[src/rtl/mac_pkg.sv]
// rtl/mac_pkg.sv - shared constants and FSM state type for the MAC sequencing controller
package mac_pkg;

  localparam int OPND_W = 16;
  localparam int PROD_W = 32;
  localparam int NIB_W  = 4;

  typedef enum logic [1:0] {
    IDLE = 2'd0,
    MUL  = 2'd1,
    ACC  = 2'd2,
    DONE = 2'd3
  } mac_state_t;

endpackage

[src/rtl/mac_seq_ctrl_if.sv]
// rtl/mac_seq_ctrl_if.sv - operand handshake and accumulator result bundle
interface mac_seq_ctrl_if #(
  parameter int ACC_W = 40
);
  import mac_pkg::*;

  logic              in_valid;
  logic              in_ready;
  logic [OPND_W-1:0] in_a;
  logic [OPND_W-1:0] in_b;
  logic [ACC_W-1:0]  acc_out;
  logic              out_valid;

  modport master (
    output in_valid, in_a, in_b,
    input  in_ready, acc_out, out_valid
  );

  modport slave (
    input  in_valid, in_a, in_b,
    output in_ready, acc_out, out_valid
  );

endinterface

[src/rtl/adder_4bit.sv]
// rtl/adder_4bit.sv - 4-bit carry-select adder slice
// Low pair ripples; the high pair is precomputed for both carries and selected.
module adder_4bit
  import mac_pkg::*;
(
  input  logic [NIB_W-1:0] a,
  input  logic [NIB_W-1:0] b,
  input  logic             ci,
  output logic [NIB_W-1:0] s,
  output logic             co
);

  logic [2:0] lo_sum;
  logic [2:0] hi_sum0;
  logic [2:0] hi_sum1;

  always_comb begin
    lo_sum  = {1'b0, a[1:0]} + {1'b0, b[1:0]} + {2'b00, ci};
    hi_sum0 = {1'b0, a[3:2]} + {1'b0, b[3:2]};
    hi_sum1 = {1'b0, a[3:2]} + {1'b0, b[3:2]} + 3'd1;
    s[1:0]  = lo_sum[1:0];
    if (lo_sum[2]) begin
      s[3:2] = hi_sum1[1:0];
      co     = hi_sum1[2];
    end else begin
      s[3:2] = hi_sum0[1:0];
      co     = hi_sum0[2];
    end
  end

endmodule

[src/rtl/mac_seq_ctrl.sv]
// rtl/mac_seq_ctrl.sv - nibble-serial multiply-accumulate sequencer around one 4-bit adder slice
// Optional MAC_SATURATE_EN: clamp the accumulator to all ones on overflow.
module mac_seq_ctrl
  import mac_pkg::*;
#(
  parameter int ACC_W = 40
) (
  input  logic            clk,
  input  logic            rst_n,
  input  logic            clr,
  output logic            busy,
  output logic            ovf,
  mac_seq_ctrl_if.slave   bus
);

  localparam int NIB   = ACC_W / NIB_W;
  localparam int IDX_W = $clog2(NIB);

  mac_state_t        state_q;
  mac_state_t        state_d;

  logic [OPND_W-1:0] a_q;
  logic [OPND_W-1:0] b_q;
  logic [ACC_W-1:0]  prod_q;
  logic [ACC_W-1:0]  acc_q;
  logic [IDX_W-1:0]  idx_q;
  logic              carry_q;
  logic              ovf_q;

  logic              in_ready_c;
  logic              out_valid_c;
  logic              busy_c;
  logic              last_step;
  logic [PROD_W-1:0] mul_c;
  logic [NIB_W-1:0]  acc_nib;
  logic [NIB_W-1:0]  prod_nib;
  logic [NIB_W-1:0]  sum_nib;
  logic              sum_co;

  assign last_step = (idx_q == IDX_W'(NIB - 1));
  assign mul_c     = PROD_W'(a_q) * PROD_W'(b_q);
  assign acc_nib   = acc_q[NIB_W*idx_q +: NIB_W];
  assign prod_nib  = prod_q[NIB_W*idx_q +: NIB_W];

  adder_4bit u_adder (
    .a  (acc_nib),
    .b  (prod_nib),
    .ci (carry_q),
    .s  (sum_nib),
    .co (sum_co)
  );

  always_ff @(posedge clk or negedge rst_n) begin
    if (!rst_n) begin
      state_q <= IDLE;
    end else begin
      state_q <= state_d;
    end
  end

  // Outputs depend on state only, so nothing combinational reaches them from inputs.
  always_comb begin
    state_d     = state_q;
    in_ready_c  = 1'b0;
    out_valid_c = 1'b0;
    busy_c      = 1'b1;
    case (state_q)
      IDLE: begin
        in_ready_c = 1'b1;
        busy_c     = 1'b0;
        if (bus.in_valid) begin
          state_d = MUL;
        end
      end
      MUL: begin
        state_d = ACC;
      end
      ACC: begin
        if (last_step) begin
          state_d = DONE;
        end
      end
      DONE: begin
        out_valid_c = 1'b1;
        state_d     = IDLE;
      end
      default: begin
        state_d = IDLE;
      end
    endcase
  end

  always_ff @(posedge clk or negedge rst_n) begin
    if (!rst_n) begin
      a_q     <= '0;
      b_q     <= '0;
      prod_q  <= '0;
      acc_q   <= '0;
      idx_q   <= '0;
      carry_q <= 1'b0;
      ovf_q   <= 1'b0;
    end else begin
      case (state_q)
        IDLE: begin
          if (clr) begin
            acc_q <= '0;
            ovf_q <= 1'b0;
          end
          if (bus.in_valid) begin
            a_q <= bus.in_a;
            b_q <= bus.in_b;
          end
        end
        MUL: begin
          prod_q  <= ACC_W'(mul_c);
          idx_q   <= '0;
          carry_q <= 1'b0;
        end
        ACC: begin
          acc_q[NIB_W*idx_q +: NIB_W] <= sum_nib;
          carry_q                     <= sum_co;
          idx_q                       <= idx_q + IDX_W'(1);
          if (last_step && sum_co) begin
            ovf_q <= 1'b1;
`ifdef MAC_SATURATE_EN
            acc_q <= '1;
`else
            acc_q[NIB_W*idx_q +: NIB_W] <= sum_nib;
`endif
          end
        end
        default: begin
        end
      endcase
    end
  end

  assign bus.in_ready  = in_ready_c;
  assign bus.out_valid = out_valid_c;
  assign bus.acc_out   = acc_q;
  assign busy          = busy_c;
  assign ovf           = ovf_q;

endmodule
[src/flat_wrapper.sv]
// flat-port wrapper written by rule: the top's interface ports become plain ports
module mac_seq_ctrl_flat import mac_pkg::*;
#(
  parameter int ACC_W = 40
)
  (clk, rst_n, clr, busy, ovf, bus_in_valid, bus_in_a, bus_in_b, bus_in_ready, bus_acc_out, bus_out_valid);
  mac_seq_ctrl_if #(.ACC_W(ACC_W)) bus_i ();
  input  logic clk;
  input  logic rst_n;
  input  logic clr;
  output logic busy;
  output logic ovf;
  input wire logic [$bits(bus_i.in_valid)-1:0] bus_in_valid;
  input wire logic [$bits(bus_i.in_a)-1:0] bus_in_a;
  input wire logic [$bits(bus_i.in_b)-1:0] bus_in_b;
  output wire logic [$bits(bus_i.in_ready)-1:0] bus_in_ready;
  output wire logic [$bits(bus_i.acc_out)-1:0] bus_acc_out;
  output wire logic [$bits(bus_i.out_valid)-1:0] bus_out_valid;
  assign bus_i.in_valid = bus_in_valid;
  assign bus_i.in_a = bus_in_a;
  assign bus_i.in_b = bus_in_b;
  assign bus_in_ready = bus_i.in_ready;
  assign bus_acc_out = bus_i.acc_out;
  assign bus_out_valid = bus_i.out_valid;
  mac_seq_ctrl #(.ACC_W(ACC_W)) u_core (.clk(clk), .rst_n(rst_n), .clr(clr), .busy(busy), .ovf(ovf), .bus(bus_i));
endmodule
[config.mk]
export PLATFORM = ihp-sg13g2
export DESIGN_NAME = mac_seq_ctrl_flat
export DESIGN_NICKNAME = d
export VERILOG_FILES = /design/src/rtl/mac_pkg.sv /design/src/rtl/mac_seq_ctrl_if.sv /design/src/rtl/adder_4bit.sv /design/src/rtl/mac_seq_ctrl.sv /design/src/flat_wrapper.sv
export SDC_FILE = /design/constraint.sdc
export NUM_CORES = 1
export LEC_CHECK = 0
export BUFFER_PORTS_ARGS = -buffer_cell sg13g2_buf_4
export CORE_MARGIN = 20
export CORE_UTILIZATION = 65
export DETAILED_ROUTE_END_ITERATION = 8
export GPL_ROUTABILITY_DRIVEN = 0
export PLACE_DENSITY = 0.83
export SYNTH_ARGS = -nofsm -noshare
export SYNTH_HDL_FRONTEND = slang
export SYNTH_SLANG_ARGS = --single-unit
[constraint.sdc]
create_clock -name clk -period 5.1 [get_ports clk]
set_clock_uncertainty 0.2 [all_clocks]
set_input_delay 0.255 -clock clk [delete_from_list [all_inputs] [get_ports clk]]
set_output_delay 0.255 -clock clk [all_outputs]
set_load 0.01 [all_outputs]
==> impl_metrics.py, run 1 <==
metrics = {
    "status": {
        "status": "finished, violations left",
        "violations": "max-fanout violations",
    },
    "synth": {
        "synth.top_cell.area_share_pct": 17.50,
        "ys_warn_count": 1,
        "yosys_most_used_dff": "dfrbpq_1",
        "syn_inst": 2527,
        "yosys-top-cells-count": "436 x nand2_1, 331 x xnor2_1, 290 x o21ai_1",
        "synth_nets": 2563,
        "synth.cell_area_mm2": 0.03136,
        "yosys-top-cells-area": "dfrbpq_1 17%, xnor2_1 15%, nand2_1 10%",
        "synth_most_common_cell": "nand2_1",
        "synth-seq-cells": 112,
        "yosys.area.top_type": "dfrbpq_1",
        "ys_seq_area_share_pct": 17.50,
        "syn_avg_cell_area_um2": 12.41,
        "ys_types": 39,
    },
    "global_route": {
        "grt_max_degree": 17,
        "grt_pass1_vias": 16280,
        "grt_first_pass_wirelength_um": 103500,
        "grt_use_total_pct": 12.38,
        "antenna_found_initial": 0,
        "grt_overflow": 0,
    },
    "routing": {
        "dr_total_vias": 17450,
        "routed_wirelength_um": 65690,
        "drtIter0Drc": 1268,
        "drc": 0,
        "via_per_inst": 6.684,
        "post_drt_wl_per_cell_um": 25.16,
        "ant_nets": 0,
        "firstDrtPassIters": 5,
    },
    "floorplanning": {
        "row_count": 57,
        "ios": 80,
        "initial_core_util_pct": 66.36,
        "die-width_um": 259.7,
        "n_tap_cell": 0,
        "coreArea_mm2": 0.04726,
        "dieArea_mm2": 0.06743,
        "die_h_um": 259.7,
    },
    "sta": {
        "drv_fanout": 1,
        "final-setup-viol-count": 0,
        "hold_viol": 0,
        "fin_crit_sh_pct": 93.88,
        "maxSlewHeadroom_pct": 79.52,
        "max_freq_mhz": 208.9,
        "drv_slew": 0,
        "period_needed_ns": 4.788,
        "worst_pin_slew_ns": 0.5136,
        "setup-tns-final_ns": 0,
    },
    "clock_tree": {
        "tritoncts": "done",
        "clockRootBuffer": "buf_8",
        "path_clk_slew_ns": 0.03,
        "htree_levels": 4,
        "cts.sinks": 112,
        "worstSkewPairLatency_ns": 0.30,
        "cts_buffers": 17,
        "cts.path.max_buffers": 2,
    },
    "worst_setup_path": {
        "cp.required_ns": 5.07,
        "critical_path_arrival_ns": 4.76,
        "critPathMaxStageDelay_ns": 0.30,
        "startpoint_type": "register",
        "path_buf_inv": 2,
        "worst-path-max-fanout": 7,
        "cp_common_cell": "xnor2_1",
        "cp_top_family": "compound AO/OA/AOI/OAI gates",
        "end_kind": "register",
        "cp_slowest_cell": "dfrbpq_1",
        "crit_type": "register to register",
    },
    "placed_design": {
        "port_buffers": 79,
        "dp_hpwl_um": 52660,
        "place_inst": 2530,
    },
    "final_layout": {
        "area_delta_synth_final_pct": 2.655,
        "layout-drive-gt1-share_pct": 6.358,
        "fin_cells": 2611,
        "nets": 2649,
        "num_antenna_cells": 0,
    },
    "hold_path": {
        "hold_class": "register to register",
    },
    "run": {
        "max_cap_violations": 0,
    },
}
stage by stage:
| stage | hold slack, ns | instance area (um^2) | worst slack, ns | util, % |
|---|---|---|---|---|
| 3_5_place_dp | 0.07542 | 30620 | 0.1295 | 64.79 |
| 5_1_grt | 0.09192 | 32200 | -0.08944 | 68.12 |
| 6_report | 0.08469 | 32200 | 0.3123 | 68.12 |
| 4_1_cts | 0.08404 | 31930 | 0.09860 | 67.55 |
| 2_1_floorplan | 0.06200 | 31360 | 1.232 | - |
| 3_3_place_gp | 0.07028 | 30620 | 0.3768 | 64.79 |
cells by family after synthesis:
logic type	share of synthesized area [%]
XOR/XNOR	20.50
AO/OA/AOI/OAI	17.29
buffers and inverters	11.07
multiplexers	5.311
AND/OR/NAND/NOR	28.34
flip-flops	17.50
what timing repair did:
item / in CTS / in global routing
setup buffers: 0 / 30
endpoints found under the setup margin: 0 / 6
resized for setup: 0 / 9
hold buffers: 34 / 0
hold endpoints to repair: 35 / 0
cell type report:
class / count / area [um^2]
multi-input cells: 2112 / 22430
repair buffers: 311 / 3210
clock buffers: 17 / 749.3
inverters: 59 / 321.1
fillers: 2394 / 15070
flip-flops and latches: 112 / 5489
placed cells by master (no fill, tap or decap), types with 5 or more instances in the layout:
cell / Yosys / layout
nand2b_1: 70 / 70
xor2_1: 112 / 112
mux2_1: 56 / 56
nor2_2: 4 / 5
buf_1: 134 / 178
nor3_1: 29 / 28
a221oi_1: 28 / 28
nor3_2: 4 / 5
buf_2: 38 / 17
and3_1: 17 / 17
nand2_1: 436 / 436
a22oi_1: 54 / 54
o21ai_1: 290 / 290
nor4_1: 9 / 8
buf_16: 12 / 16
buf_4: 14 / 80
a21oi_1: 129 / 129
xnor2_1: 331 / 331
dfrbpq_1: 112 / 111
dlygate4sd3_1: 0 / 34
nor2_1: 117 / 116
nand4_1: 44 / 44
nand3b_1: 7 / 7
a21o_1: 46 / 46
or3_1: 13 / 13
mux4_1: 16 / 16
or2_1: 79 / 79
nand3_1: 61 / 61
and2_1: 78 / 78
nand2_2: 28 / 28
inv_1: 59 / 59
and4_1: 7 / 7
nor2b_1: 34 / 34
worst paths after layout:
path | startpoint | to | slack, ns | cells past startpoint
max in group asynchronous | rst_n | u_core.prod_q[15]$_DFFE_PN0P_ | 3.17 | 7
min in group asynchronous | rst_n | u_core.bus.acc_out[25]$_DFFE_PN0P_ | 0.32 | 2
max reg2reg | u_core.a_q[6]$_DFFE_PN0P_ | u_core.prod_q[30]$_DFFE_PN0P_ | 0.31 | 27
min reg2reg | u_core.prod_q[3]$_DFFE_PN0P_ | u_core.prod_q[3]$_DFFE_PN0P_ | 0.08 | 2
max | u_core.a_q[6]$_DFFE_PN0P_ | u_core.prod_q[30]$_DFFE_PN0P_ | 0.31 | 27
min | u_core.prod_q[3]$_DFFE_PN0P_ | u_core.prod_q[3]$_DFFE_PN0P_ | 0.08 | 2
sequential cells by signal (all words and copies together) (netlist names):
name,flops
u_core.a_q,16
u_core.prod_q,32
u_core.b_q,16
u_core.ovf,1
u_core.state_q,2
u_core.idx_q,4
u_core.bus.acc_out,40
u_core.carry_q,1
per-layer routing:
metal / routed length, um / GRT usage, % / vias to the layer above
Metal1: - / - / 8651
Metal2: 33440 / 32.54 / 7917
Metal3: 27000 / 18.11 / 879
Metal4: 5225 / 0.4914 / 6
Metal5: 27 / 0 / -
worst reg2reg max path: cells and delay by family (launching register included):
kind / cells / stage delay, ns
XOR/XNOR: 5 / 0.89
flip-flops: 1 / 0.30
AO/OA/AOI/OAI: 10 / 1.51
buffers and inverters: 2 / 0.33
AND/OR/NAND/NOR: 10 / 1.45
Power of run 1 is not shown: default switching activity piles up to over one toggle a cycle in this logic, so the estimate is an artifact.
==> run 2, diff against run 1 <==
Settings changed: REMOVE_ABC_BUFFERS from default to 1.
==> run 2 against run 1 <==
  * The run still ends with max-fanout violations unresolved
  * Critical path depth increased by 3
  * Non-clock buffer count fell by 1
  * Die area unchanged
  * First-iteration DRC count is 6.2% lower
  * Setup slack improved by 0.018 ns
  * Global-route usage is 0.45 points lower
  * Register-to-register slack gained 0.02 ns
  * Maximum frequency is 0.37% higher
  * Cell area fell by 0.16%
  * Flip-flop and latch count stayed put
  * Critical path type unchanged
==> impl_metrics.py, run 2 (synthesis results as in run 1) <==
metrics = {
    "worst_setup_path": {
        "cp.required_ns": 5.07,
        "reg2regPathDepth": 30,
        "r2r_start": "u_core.a_q[0]$_DFFE_PN0P_",
        "crit_type": "register to register",
        "r2r-end": "u_core.prod_q[30]$_DFFE_PN0P_",
        "rrSetupSlack_ns": 0.33,
        "end_kind": "register",
        "critPathMaxStageDelay_ns": 0.24,
        "cp_common_cell": "o21ai_1",
        "worst-path-max-fanout": 8,
        "cp_slowest_cell": "o21ai_1",
        "startpoint_type": "register",
        "critical_path_arrival_ns": 4.74,
    },
    "placed_design": {
        "place_inst": 2531,
        "dp_hpwl_um": 51980,
        "port_buffers": 79,
    },
    "routing": {
        "via_per_inst": 6.597,
        "drtIter0Drc": 1189,
        "post_drt_wl_per_cell_um": 24.60,
        "dr_wl_metal4_um": 4445,
        "firstDrtPassIters": 5,
        "routed_wirelength_um": 64220,
        "wl_metal3_um": 26900,
        "drc": 0,
        "ant_nets": 0,
        "metal2_length_um": 32880,
        "dr_total_vias": 17220,
    },
    "floorplanning": {
        "initial_core_util_pct": 66.36,
        "coreArea_mm2": 0.04726,
        "row_count": 57,
        "n_tap_cell": 0,
        "dieArea_mm2": 0.06743,
        "die-width_um": 259.7,
        "ios": 80,
        "die_h_um": 259.7,
    },
    "hold_path": {
        "worstHoldPathCells": 3,
        "hold_class": "primary input to register",
        "min_delay_worst_endpoint": "u_core.state_q[0]$_DFFE_PN0P_",
        "worstHoldStart": "bus_in_valid",
    },
    "final_layout": {
        "largest_reg_flops": 40,
        "layout-drive-gt1-share_pct": 5.977,
        "area_delta_synth_final_pct": 2.493,
        "num_antenna_cells": 0,
        "final_cell_mix": "436 x nand2_1, 331 x xnor2_1, 290 x o21ai_1",
        "fill_cells": 2453,
        "seqCellArea_mm2": 0.005489,
        "fin_cells": 2610,
        "mostFrequentLayoutCell": "nand2_1",
        "multi_input_area_mm2": 0.02241,
        "nets": 2648,
    },
    "sta": {
        "fin_crit_sh_pct": 93.53,
        "worst_pin_slew_ns": 0.4108,
        "hold_viol": 0,
        "drv_slew": 0,
        "final-setup-viol-count": 0,
        "rsz0062_at_grt": "true",
        "max_freq_mhz": 209.6,
        "period_needed_ns": 4.770,
        "drv_fanout": 1,
        "maxSlewHeadroom_pct": 83.62,
    },
    "clock_tree": {
        "cts.sinks": 112,
        "worstSkewPairLatency_ns": 0.30,
        "path_clk_slew_ns": 0.03,
        "clockRootBuffer": "buf_8",
        "cts_buffers": 17,
        "htree_levels": 4,
        "cts.path.max_buffers": 2,
        "tritoncts": "done",
    },
    "global_route": {
        "grt_pass1_vias": 15750,
        "grt_use_total_pct": 11.93,
        "grt_first_pass_wirelength_um": 99960,
        "grt_overflow": 0,
        "grt_max_degree": 17,
        "antenna_found_initial": 0,
    },
    "status": {
        "violations": "max-fanout violations",
        "status": "finished, violations left",
    },
    "run": {
        "max_cap_violations": 0,
    },
}
-- run 2: per-layer routing --
metal   track usage [%]  vias to the layer above  share of wire, %
Metal2            30.90                     7784                51
Metal1                -                     8670                 -
Metal3            17.89                      765                42
Metal5                0                        -                 0
Metal4           0.3957                        0               6.9
-- run 2: stage by stage --
step | TNS, ns | worst slack [ns] | hold WS [ns] | area [um^2] | util (%)
floorplan | 0 | 0.8083 | 0.06202 | 28210 | -
global placement | 0 | 0.4247 | 0.07195 | 30600 | 64.74
detailed placement | 0 | 0.2223 | 0.07847 | 30600 | 64.74
CTS | 0 | 0.2005 | 0.01730 | 31900 | 67.50
global route | -0.01173 | -0.01173 | 0.03865 | 32150 | 68.01
finish | 0 | 0.3299 | 0.06047 | 32150 | 68.01
-- run 2: timing repair --
action,4_1_cts,5_1_grt
endpoints found under the hold margin,36,0
endpoints found under the setup margin,0,6
setup buffers,0,28
resized for setup,0,1
hold buffers,34,0
-- run 2: worst max-delay path: cells and delay by family (launching register included) --
kind | cells | cell delay, ns
AND/OR/NAND/NOR | 9 | 1.15
AO/OA/AOI/OAI | 12 | 1.63
flip-flops | 1 | 0.19
buffers and inverters | 5 | 0.81
XOR/XNOR | 4 | 0.70
-- run 2: worst max path at each step --
stage                                    from                            end
floorplan           u_core.b_q[7]$_DFFE_PN0P_  u_core.prod_q[30]$_DFFE_PN0P_
finish              u_core.a_q[0]$_DFFE_PN0P_  u_core.prod_q[30]$_DFFE_PN0P_
global route        u_core.b_q[2]$_DFFE_PN0P_  u_core.prod_q[27]$_DFFE_PN0P_
CTS                 u_core.a_q[2]$_DFFE_PN0P_  u_core.prod_q[30]$_DFFE_PN0P_
global placement    u_core.b_q[2]$_DFFE_PN0P_  u_core.prod_q[30]$_DFFE_PN0P_
detailed placement  u_core.a_q[3]$_DFFE_PN0P_  u_core.prod_q[30]$_DFFE_PN0P_
-- run 2: area by class of cell --
cell class,count,area share (%)
Clock buffer,17,2.331
Sequential cell,112,17.07
Multi-Input combinational cell,2112,69.70
Timing Repair Buffer,310,9.894
Inverter,59,0.9990
Power of run 2 is left out for the same reason.
